### config.mk
export PLATFORM = ihp-sg13g2
export DESIGN_NAME = interval_timer
export DESIGN_NICKNAME = d
export VERILOG_FILES = /design/src/rtl/traffic_pkg.sv /design/src/rtl/down_counter.sv /design/src/rtl/interval_timer.sv
export SDC_FILE = /design/constraint.sdc
export NUM_CORES = 1
export LEC_CHECK = 0
export BUFFER_PORTS_ARGS = -buffer_cell sg13g2_buf_4
export CORE_AREA = 20 20 83 86
export CTS_BUF_LIST = sg13g2_buf_16
export DETAILED_ROUTE_END_ITERATION = 8
export DIE_AREA = 0 0 103 106
export PLACE_DENSITY = 0.32
export RECOVER_POWER = 25
export SKIP_CTS_REPAIR_TIMING = 1
export SLEW_MARGIN = 15
export SYNTH_ARGS = -nofsm -noshare
export SYNTH_HDL_FRONTEND = slang
export SYNTH_SLANG_ARGS = --single-unit
### constraint.sdc
create_clock -name clk -period 0.8 [get_ports clk]
set_input_delay 0.04 -clock clk [delete_from_list [all_inputs] [get_ports clk]]
set_output_delay 0.04 -clock clk [all_outputs]
set_load 0.01 [all_outputs]
### src/rtl/traffic_pkg.sv
// rtl/traffic_pkg.sv - shared types and constants for the traffic-light timer blocks
package traffic_pkg;

    localparam int TIME_W = 4;

    typedef enum logic {
        IDLE    = 1'b0,
        RUNNING = 1'b1
    } timer_state_t;

endpackage

### src/rtl/down_counter.sv
// rtl/down_counter.sv - loadable down-counter with zero flag; decrement saturates at zero
module down_counter
    import traffic_pkg::*;
#(
    parameter int WIDTH = TIME_W
) (
    input  logic             clk,
    input  logic             rst_n,
    input  logic             load_i,
    input  logic             dec_i,
    input  logic [WIDTH-1:0] value_i,
    output logic [WIDTH-1:0] count_o,
    output logic             zero_o
);

    logic [WIDTH-1:0] count_q;
    logic [WIDTH-1:0] count_d;

    // Load has priority so a start coinciding with a tick discards the tick.
    always_comb begin
        count_d = count_q;
        if (load_i) begin
            count_d = value_i;
        end else if (dec_i && (count_q != '0)) begin
            count_d = count_q - WIDTH'(1);
        end
    end

    always_ff @(posedge clk or negedge rst_n) begin
        if (!rst_n) begin
            count_q <= '0;
        end else begin
            count_q <= count_d;
        end
    end

    assign count_o = count_q;
    assign zero_o  = (count_q == '0);

endmodule

### src/rtl/interval_timer.sv
// rtl/interval_timer.sv - seconds down-counter that pulses expired when a started interval elapses
module interval_timer
    import traffic_pkg::*;
#(
    parameter int WIDTH = TIME_W
) (
    input  logic             clk,
    input  logic             reset_global,
    input  logic             start_timer,
    input  logic [WIDTH-1:0] time_param_output_value,
    input  logic             enable_1Hz,
    output logic             expired
);

    timer_state_t     state_q;
    timer_state_t     state_d;
    logic             expired_q;
    logic             expired_d;
    logic             cnt_load;
    logic             cnt_dec;
    logic [WIDTH-1:0] cnt_value;
    logic             cnt_zero;

    down_counter #(
        .WIDTH (WIDTH)
    ) u_down_counter (
        .clk     (clk),
        .rst_n   (reset_global),
        .load_i  (cnt_load),
        .dec_i   (cnt_dec),
        .value_i (time_param_output_value),
        .count_o (cnt_value),
        .zero_o  (cnt_zero)
    );

    always_comb begin
        state_d   = state_q;
        expired_d = 1'b0;
        cnt_load  = 1'b0;
        cnt_dec   = 1'b0;
        case (state_q)
            IDLE: begin
                if (start_timer) begin
                    cnt_load = 1'b1;
                    state_d  = RUNNING;
                end
            end
            RUNNING: begin
                if (start_timer) begin
                    cnt_load = 1'b1;
                end else if (cnt_zero) begin
                    // A zero-length interval expires without needing any tick.
                    expired_d = 1'b1;
                    state_d   = IDLE;
                end else if (enable_1Hz) begin
                    cnt_dec = 1'b1;
                    if (cnt_value == WIDTH'(1)) begin
                        expired_d = 1'b1;
                        state_d   = IDLE;
                    end
                end
            end
            default: begin
                state_d = IDLE;
            end
        endcase
    end

    always_ff @(posedge clk or negedge reset_global) begin
        if (!reset_global) begin
            state_q   <= IDLE;
            expired_q <= 1'b0;
        end else begin
            state_q   <= state_d;
            expired_q <= expired_d;
        end
    end

    assign expired = expired_q;

endmodule

**Word-level counts from Yosys, hierarchy flattened**

Index checks and enable logic that the tools add are counted.

- Multiplexer cells: 17
- $add $sub $neg: 1
- Reductions and logical operators: 4
- Bitwise gates (word level): 1
- Equal/unequal tests: 1

Operators with widths:

| cell | count |
|---|---|
| 2-to-1 mux 1 bit | 14 |
| 2-to-1 mux 4 bit | 2 |
| equality test 4 x 1 -> 1 bit, second input constant | 1 |
| zero test 4 bit | 1 |
| nonzero test 4 bit | 1 |
| subtractor 4 x 1 -> 4 bit, second input constant | 1 |
| case mux 1 bit (2 select lines) | 1 |
| nonzero test 2 bit | 1 |
| logical AND 1 bit | 1 |
| inverter 1 bit | 1 |

- Logic and storage cells: 27
- Flip-flop bits (word level): 6

**Depth between registers and ports, before layout**

Gate-level depths: netlist of run 1.

- Depth in word-level cells: 7
- Mapped depth: 4
- Mapped depth without buffers: 3

**Cells and area by module**

A second synthesis of run 1 with hierarchy kept.

- Cells, all modules: 35
- Area total of the unflattened synthesis: 584.2 µm²

Modules (own cells, without submodules):

| module | area an instance (µm²) | instances | cells each |
|---|---|---|---|
| down_counter | 402.8 | 1 | 24 |
| interval_timer | 181.4 | 1 | 11 |

**Least setup slack after synthesis of run 1**

OpenSTA, ideal clock, no wires.

- Path kind: reg-to-reg
- Start: reg state_q
- End: reg u_down_counter.count_q[2], in the netlist u_down_counter.count_o[2]
- Slack: 71 ps
- Arrival: 610 ps
- Clock period less this slack: 729 ps
- Path buffers: 0
- Stages on the path, launching flop included: 4
- Cells stage by stage: dfrbpq_1 > nand3b_1 > or4_1 > nand3_1

- Longest elaborated chain between the ends: 3

RTL lines:

| item | RTL line | RTL |
|---|---|---|
| start, declared | interval_timer.sv:15 | `timer_state_t state_q;` |
| start signal, assigned | interval_timer.sv:74 | `state_q <= state_d;` |
| 2-to-1 mux 1 bit | interval_timer.sv:41 | `case (state_q)` |
| logical AND 1 bit | down_counter.sv:24 | `end else if (dec_i && (count_q != '0)) begin` |
| nonzero test 2 bit (no line) | - |  |
| end signal, assigned | down_counter.sv:33 | `count_q <= count_d;` |
| end, declared | down_counter.sv:16 | `logic [WIDTH-1:0] count_q;` |

Every way passes these cells.
A chain may end at the register's enable or synchronous reset.

**Worst setup path in the final report of run 1**

- Start: reg u_down_counter.count_q[0], in the netlist u_down_counter.count_o[0]
- End: reg u_down_counter.count_q[0], in the netlist u_down_counter.count_o[0]

- Longest elaborated chain between the ends: 6
- Elaborated cells between the ends (all ways): 10
- Those cells by class: 1 x add/sub; 5 x mux; 4 x reduce/logical

RTL lines:

| item | RTL line | RTL |
|---|---|---|
| zero test 4 bit | down_counter.sv:38 | `assign zero_o = (count_q == '0);` |
| 2-to-1 mux 1 bit | interval_timer.sv:51 | `end else if (cnt_zero) begin` |
| 2-to-1 mux 1 bit | interval_timer.sv:49 | `if (start_timer) begin` |
| 2-to-1 mux 1 bit | interval_timer.sv:41 |  |
| logical AND 1 bit | down_counter.sv:24 |  |
| nonzero test 2 bit (no line) | - |  |

Parallel ways exist; a longest one is shown, timed or not. The select of a mux whose other input is x is not followed.

==> flow_metrics.py, run 1 <==
metrics = {
    "status": {
        "status": "complete, no violations",
    },
    "global_route": {
        "grt_pass1_wl_um": 1857,
        "grt_overflow": 0,
        "grt_pass1_vias": 289,
        "grt_use_total": 0.01705,
        "antenna_found_initial": 0,
        "grt_max_degree": 9,
    },
    "pwr": {
        "p_per_area_nw_per_um2": 1422,
        "combPwrFrac": 0.086,
        "ir_drop_mv": 3.148,
        "internal_power_mw": 1.041,
        "seqPwrFrac": 0.369,
        "p_sw_frac": 0.1505,
        "p_sw_mw": 0.1845,
        "total_power_mw": 1.226,
        "pwr-share-clk": 0.545,
        "power.leakage_nw": 186.9,
    },
    "final_layout": {
        "nNetsFinal": 62,
        "drive_gt1_frac": 0.2692,
        "syn_to_final_growth_pct": 55.74,
        "fin_cells": 52,
        "antenna_cells": 0,
        "fillerInstances": 275,
    },
    "synth": {
        "syn_avg_cell_area_um2": 15.81,
        "synthTopCellsByCount": "dfrbpq_1, inv_1, o21ai_1",
        "synth_ff_type": "dfrbpq_1",
        "synth_top_area_cell": "dfrbpq_1",
        "synthCells": 35,
        "syn_area_um2": 553.4,
        "ys_types": 18,
        "synth_top_area_frac": 0.5312,
        "synth_seq_area_share": 0.5312,
        "synth_warnings": 1,
        "synth.area.top_cells": "dfrbpq_1, o21ai_1, inv_1",
        "synth_most_common_cell": "dfrbpq_1",
        "syn-num-nets": 43,
        "yosys_register_bits": 6,
    },
    "setup_path": {
        "slowest_delay_ns": 0.18,
        "r2r_start": "u_down_counter.count_o[0]",
        "setup.worst_path.start": "u_down_counter.count_o[0]",
        "critPathRequiredTime_ns": 0.79,
        "worstPathCellList": "nand3b_1, buf_4, buf_1, or2_2, a22oi_1",
        "crit_path_start_kind": "flip-flop",
        "path_max_fanout": 6,
        "cp.arrival_ns": 0.76,
        "critical_path_class": "reg2reg",
        "crit_path_end_kind": "flip-flop",
        "worst_path_max_delay_cell": "dfrbpq_2",
    },
    "min_path": {
        "min_from": "time_param_output_value[3]",
        "min_path_type": "in2reg",
    },
    "route": {
        "drtPass1Iterations": 3,
        "wl_per_cell_um": 22.13,
        "routed_wl_um": 1151,
        "ant_nets": 0,
        "drcViolationCount": 0,
        "vias_per_cell": 5.462,
        "vias": 284,
        "drtIter0Drc": 12,
    },
    "clocking": {
        "htreeDepth": 1,
        "clk_latency_ns": 0.12,
        "root_buffer": "buf_16",
        "numCtsBuffers": 3,
        "cts_sinks": 6,
        "cts_tree": "built",
        "cts.reportedPaths.clkPinSlew_ns": 0.02,
        "clockBufferDepth": 2,
    },
    "sta": {
        "maxSlewHeadroom": 0.9247,
        "worst_pin_slew_ns": 0.1888,
        "max_freq_ghz": 1.302,
        "drv_fanout": 0,
        "hold_slack_ns": 0.08819,
        "finalSetupViolCount": 0,
        "rsz0062_at_grt": "false",
        "post-route-period-util": 0.9599,
        "min_period_ns": 0.7679,
        "finalHoldViolCount": 0,
        "tns_ns": 0,
        "maxSlewViolCount": 0,
        "fin_skew_ns": 0.0002249,
    },
    "placed_design": {
        "port_buffers": 8,
        "gp_congestion": 0.4691,
        "dp_cells": 46,
        "dpl.hpwl_um": 907.2,
    },
    "die": {
        "die_area_um2": 10920,
        "fp.dieW_um": 103,
        "fp.dieH_um": 106,
        "num_rows": 16,
        "start_util": 0.1466,
        "core_area_um2": 3774,
        "num_io_pins": 9,
        "tapCellCount": 0,
    },
    "flow_run": {
        "drv_cap": 0,
    },
}
power groups by stage:
stage	Combinational, mW	Clock (mW)	Sequential, mW
final	0.105	0.668	0.453
after global routing	0.117	0.692	0.456
after CTS	0.0960	0.677	0.451
after detailed placement	0.0956	0	0.453
after global placement	0.0975	0	0.454
after floorplan	0.0482	0	0.453
worst max-delay path, delay by kind of cell (launching register included):
| kind | cells | cell delay [ns] |
|---|---|---|
| compound gates | 1 | 0.06 |
| simple gates | 2 | 0.22 |
| buf+inv | 2 | 0.17 |
| flops | 1 | 0.18 |
per-stage QoR:
| step | setup slack (ns) | cell area [µm²] | util |
|---|---|---|---|
| after floorplan | 0.07113 | 553.4 | - |
| after global placement | -0.004250 | 691.3 | 0.1832 |
| after detailed placement | -0.01816 | 691.3 | 0.1832 |
| after CTS | -0.03222 | 827.4 | 0.2192 |
| after global routing | 0.006496 | 861.8 | 0.2284 |
| final | 0.03209 | 861.8 | 0.2284 |
cell usage in the layout, fill, tap and decap left out, types with 2 or more instances in the layout:
cell type,Yosys,final
buf_1,1,7
dfrbpq_1,6,5
inv_1,4,4
nand2_1,3,3
o21ai_1,4,4
a22oi_1,2,2
nor2b_1,2,2
buf_4,0,8
nor3_1,2,2
or2_1,2,2
buf_16,0,3
final timing paths:
kind	end	slack (ns)	cells after the start
worst max-delay path	u_down_counter.count_o[0]	0.03	5
worst min-delay path	u_down_counter.count_o[3]	0.09	3
worst min register to register	u_down_counter.count_o[3]	0.33	2
worst max register to register	u_down_counter.count_o[0]	0.03	5
min in group asynchronous	u_down_counter.count_o[0]	0.24	1
max in group asynchronous	u_down_counter.count_o[0]	0.54	1
cells by family after synthesis:
| kind of cell | count (synthesis) | synth area share |
|---|---|---|
| DFF | 6 | 0.5312 |
| and+or+nand+nor | 16 | 0.2722 |
| buffers and inverters | 5 | 0.05247 |
| AOI/OAI and AO/OA | 8 | 0.1441 |
state kept, by name, summed over array words and instances (netlist names):
signal,count
state_q,1
u_down_counter.count_o,4
expired,1
cell type report:
class,count,area (µm²),share of cell area
clock buffer,3,136.1,0.1579
inverter,4,21.77,0.02526
multi-input combinational,24,241.3,0.2800
sequential,6,295.7,0.3432
timing repair buffer,15,166.9,0.1937
metal layers:
layer   global-route usage  up-vias  wire [µm]
Metal5                   0        -          0
Metal4                   0        0          0
Metal3             0.02633        0        510
Metal1                   -      159          -
Metal2             0.04460      125        640
No activity file was read; power rests on OpenSTA's default activity.
==> run 2, diff against run 1 <==
Clock period 0.8 ns to 0.97 ns, I/O delays scaled along.
==> run 2 against run 1 <==
- total power fell by 20%
- sequential power fell by 17%
- register-to-register slack improved by 0.11 ns
- hold slack better by 0.0087 ns
- via count down 13%
- cell count is 12% lower
- clock skew about the same
- critical path type unchanged
==> flow_metrics.py, run 2 (synthesized netlist as in run 1, its figures left out) <==
metrics = {
    "sta": {
        "maxSlewHeadroom": 0.9091,
        "drv_fanout": 0,
        "max_freq_ghz": 1.204,
        "min_period_ns": 0.8308,
        "worst_slack_ns": 0.1392,
        "post-route-period-util": 0.8565,
        "finalHoldViolCount": 0,
        "maxSlewViolCount": 0,
        "rsz0062_at_grt": "false",
        "fin_skew_ns": 0.0002307,
        "finalSetupViolCount": 0,
        "tns_ns": 0,
        "worst_pin_slew_ns": 0.2280,
    },
    "pwr": {
        "p_per_area_nw_per_um2": 1235,
        "power.leakage_nw": 191.0,
        "p_sw_mw": 0.1390,
        "ir_drop_mv": 9.222,
        "pwr-share-clk": 0.551,
        "seqPwrFrac": 0.380,
        "combPwrFrac": 0.069,
        "internal_power_mw": 0.8467,
        "p_sw_frac": 0.1409,
    },
    "die": {
        "num_io_pins": 9,
        "start_util": 0.1466,
        "die_area_um2": 10920,
        "num_rows": 16,
        "fp.dieW_um": 103,
        "fp.dieH_um": 106,
        "tapCellCount": 0,
        "core_area_um2": 3774,
    },
    "status": {
        "status": "complete, no violations",
    },
    "min_path": {
        "min_path_type": "in2reg",
    },
    "clocking": {
        "clk_latency_ns": 0.12,
        "cts.reportedPaths.clkPinSlew_ns": 0.02,
        "htreeDepth": 1,
        "cts_sinks": 6,
        "root_buffer": "buf_16",
        "cts_tree": "built",
        "numCtsBuffers": 3,
        "clockBufferDepth": 2,
    },
    "route": {
        "drcViolationCount": 0,
        "drtPass1Iterations": 4,
        "vias_per_cell": 5.370,
        "vias": 247,
        "wl_metal4_um": 0,
        "wl_metal3_um": 462,
        "drtIter0Drc": 11,
        "highest_layer": "Metal3",
        "wl_per_cell_um": 22.41,
        "ant_nets": 0,
        "routed_wl_um": 1031,
        "metal2Wirelength_um": 569,
    },
    "final_layout": {
        "multi_input_area_um2": 230.4,
        "drive_gt1_frac": 0.2391,
        "syn_to_final_growth_pct": 44.26,
        "final_common_cell": "buf_4",
        "nNetsFinal": 56,
        "seq_area_um2": 293.9,
        "largest_register_ffs": 4,
        "antenna_cells": 0,
        "final_cell_mix": "buf_4, dfrbpq_1, inv_1, o21ai_1",
        "fillerInstances": 269,
    },
    "setup_path": {
        "crit_path_end_kind": "flip-flop",
        "slowest_delay_ns": 0.23,
        "worst_path_max_delay_cell": "nand3b_1",
        "critPathRequiredTime_ns": 0.97,
        "cp.arrival_ns": 0.83,
        "critPathTopFamily": "simple AND/OR/NAND/NOR gates",
        "crit_path_start_kind": "flip-flop",
        "critical_path_class": "reg2reg",
        "path_max_fanout": 6,
        "worstPathCellList": "nand3b_1, or4_1, nand3_1",
        "path_buf_inv": 0,
    },
    "global_route": {
        "grt_overflow": 0,
        "antenna_found_initial": 0,
        "grt_use_total": 0.01532,
        "grt_max_degree": 8,
        "grt_pass1_vias": 286,
        "grt_pass1_wl_um": 1692,
    },
    "flow_run": {
        "drv_cap": 0,
    },
    "placed_design": {
        "gp_congestion": 0.4700,
        "post-place-ws_ns": 0.1503,
        "port_buffers": 8,
    },
}
-- run 2: metal layers --
metal / global-route usage / up-vias
Metal5: 0 / -
Metal4: 0 / 0
Metal3: 0.02633 / 0
Metal2: 0.03632 / 98
Metal1: - / 149
-- run 2: cell type report --
class,instances,area share
sequential,6,0.3682
multi-input combinational,24,0.2886
clock buffer,3,0.1705
timing repair buffer,9,0.1455
inverter,4,0.02727
-- run 2: worst paths after layout --
path,end,startpoint,depth (start not counted),slack (ns)
hold reg to reg,expired,state_q,2,0.30
setup reg to reg,u_down_counter.count_o[2],state_q,3,0.14
hold / removal,u_down_counter.count_o[3],time_param_output_value[3],3,0.1
max in group asynchronous,u_down_counter.count_o[3],reset_global,1,0.72
setup / recovery,u_down_counter.count_o[2],state_q,3,0.14
min in group asynchronous,expired,reset_global,1,0.23
-- run 2: tightest hold or removal path, stage by stage --
cell     delay (ns)
buf_4          0.06
nand2_1        0.03
o21ai_1        0.04
-- run 2: metrics by stage --
step	power, mW	utilization	hold WS (ns)	cells	cell area, µm²
final	0.9859	0.2115	0.09688	46	798.3
after detailed placement	0.4471	0.1774	0.2192	43	669.5
after global placement	0.4501	0.1774	0.2162	43	669.5
after global routing	1.015	0.2115	0.1071	46	798.3
after CTS	0.9948	0.2135	0.09619	46	805.6
after floorplan	0.4131	-	0.1455	35	553.4
-- run 2: power by group through the flow --
stage	combinational (mW)	sequential, mW	clock (mW)
6_report	0.0679	0.375	0.543
5_1_grt	0.0763	0.378	0.561
4_1_cts	0.0705	0.375	0.549
3_5_place_dp	0.0701	0.377	0
3_3_place_gp	0.0720	0.378	0
2_1_floorplan	0.0397	0.373	0
==> run 3, diff against run 2 <==
Settings changed: CELL_PAD_IN_SITES_DETAIL_PLACEMENT from default to 1, CELL_PAD_IN_SITES_GLOBAL_PLACEMENT from default to 1, PLACE_DENSITY 0.32 to 0.38.
==> run 3 against run 2 <==
- hold slack improved by 0.0027 ns
- highest routed layer unchanged
- register-to-register slack got worse by 0.02 ns
- critical path type unchanged
- core utilization did not move
- first-iteration DRC count fell by 36%
- clock-buffer cell count did not move
==> flow_metrics.py, run 3 (synthesized netlist as in run 1, its figures left out) <==
metrics = {
    "pwr": {
        "combPwrFrac": 0.070,
        "internal_power_mw": 0.8467,
        "pwr-share-clk": 0.549,
        "ir_drop_mv": 3.660,
        "p_sw_mw": 0.1384,
        "p_sw_frac": 0.1405,
        "power.leakage_nw": 186.7,
        "p_per_area_nw_per_um2": 1234,
        "total_power_mw": 0.9852,
        "seqPwrFrac": 0.381,
    },
    "placed_design": {
        "dpl.hpwl_um": 870.7,
        "port_buffers": 8,
        "place_area_um2": 669.5,
        "gp_congestion": 0.4724,
    },
    "setup_path": {
        "rr_worst_depth": 3,
        "path_max_fanout": 6,
        "cp.arrival_ns": 0.84,
        "crit_path_start_kind": "flip-flop",
        "critical_path_class": "reg2reg",
        "crit_path_end_kind": "flip-flop",
        "ff2ff_setup_slack_ns": 0.12,
        "critPathRequiredTime_ns": 0.96,
    },
    "sta": {
        "fin_skew_ns": 0.0005228,
        "worst_pin_slew_ns": 0.2586,
        "maxSlewViolCount": 0,
        "min_period_ns": 0.8501,
        "maxSlewHeadroom": 0.8969,
        "post-route-period-util": 0.8764,
        "drv_fanout": 0,
        "hold_slack_ns": 0.09962,
        "tns_ns": 0,
        "finalSetupViolCount": 0,
        "max_freq_ghz": 1.176,
        "finalHoldViolCount": 0,
        "rsz0062_at_grt": "false",
    },
    "final_layout": {
        "fillerInstances": 286,
        "largest_register_ffs": 4,
        "final_cell_mix": "buf_4, dfrbpq_1, inv_1, o21ai_1",
        "final_common_cell": "buf_4",
        "seq_area_um2": 293.9,
        "syn_to_final_growth_pct": 44.26,
        "final_util": 0.2115,
        "antenna_cells": 0,
        "multi_input_area_um2": 230.4,
        "nNetsFinal": 56,
        "drive_gt1_frac": 0.2391,
        "design_area_um2": 798.3,
    },
    "clocking": {
        "numCtsBuffers": 3,
        "cts.reportedPaths.clkPinSlew_ns": 0.02,
        "htreeDepth": 1,
        "root_buffer": "buf_16",
        "cts_sinks": 6,
        "clk_latency_ns": 0.12,
        "clockBufferDepth": 2,
        "cts_tree": "built",
    },
    "route": {
        "wl_per_cell_um": 22.87,
        "routed_wl_um": 1052,
        "ant_nets": 0,
        "drtIter0Drc": 7,
        "drtPass1Iterations": 2,
        "vias_per_cell": 5.957,
        "vias": 274,
        "drcViolationCount": 0,
    },
    "die": {
        "start_util": 0.1466,
        "fp.dieH_um": 106,
        "core_area_um2": 3774,
        "num_rows": 16,
        "num_io_pins": 9,
        "die_area_um2": 10920,
        "fp.dieW_um": 103,
        "tapCellCount": 0,
    },
    "global_route": {
        "grt_pass1_wl_um": 1792,
        "grt_pass1_vias": 319,
        "grt_max_degree": 8,
        "antenna_found_initial": 0,
        "grt_use_total": 0.01628,
        "grt_overflow": 0,
    },
    "min_path": {
        "hold_depth": 3,
        "min_path_type": "in2reg",
    },
    "flow_run": {
        "drv_cap": 0,
    },
    "status": {
        "status": "complete, no violations",
    },
}
run 3: cell counts in the layout (fill, tap and decap cells not counted):
No cell type changed its count.
run 3: path summary, 6_finish.rpt:
kind,startpoint,endpoint
max,state_q,u_down_counter.count_o[0]
min,time_param_output_value[3],u_down_counter.count_o[3]
max reg2reg,state_q,u_down_counter.count_o[0]
min reg2reg,state_q,expired
max in group asynchronous,reset_global,u_down_counter.count_o[1]
min in group asynchronous,reset_global,u_down_counter.count_o[0]
run 3: metal layers:
metal	GRT usage	vias to the layer above	wire, µm	share of wire
Metal1	-	150	-	-
Metal2	0.03586	124	530	0.50
Metal3	0.02995	0	522	0.50
Metal4	0	0	0	0
Metal5	0	-	0	0
run 3: critical path, stage by stage, from the launching register on:
cell      delay, ns
dfrbpq_1       0.19
nand3b_1       0.25
or2_2          0.21
a22oi_1        0.07
run 3: power groups by stage:
stage	clock [mW]	sequential, mW	combinational (mW)
after floorplan	0	0.373	0.0397
after detailed placement	0	0.377	0.0712
final	0.541	0.375	0.0688
after global routing	0.562	0.377	0.0788
after global placement	0	0.378	0.0724
after CTS	0.550	0.375	0.0716
run 3: metrics by stage:
| step | std cells | worst slack, ns |
|---|---|---|
| 2_1_floorplan | 35 | 0.2411 |
| 3_3_place_gp | 43 | 0.1182 |
| 3_5_place_dp | 43 | 0.1121 |
| 4_1_cts | 46 | 0.1070 |
| 5_1_grt | 46 | 0.02115 |
| 6_report | 46 | 0.1199 |
run 3: final cells by class:
class | count | share of cell area
inverters | 4 | 0.02727
clock buffers | 3 | 0.1705
multi-input cells | 24 | 0.2886
flip-flops and latches | 6 | 0.3682
repair buffers | 9 | 0.1455
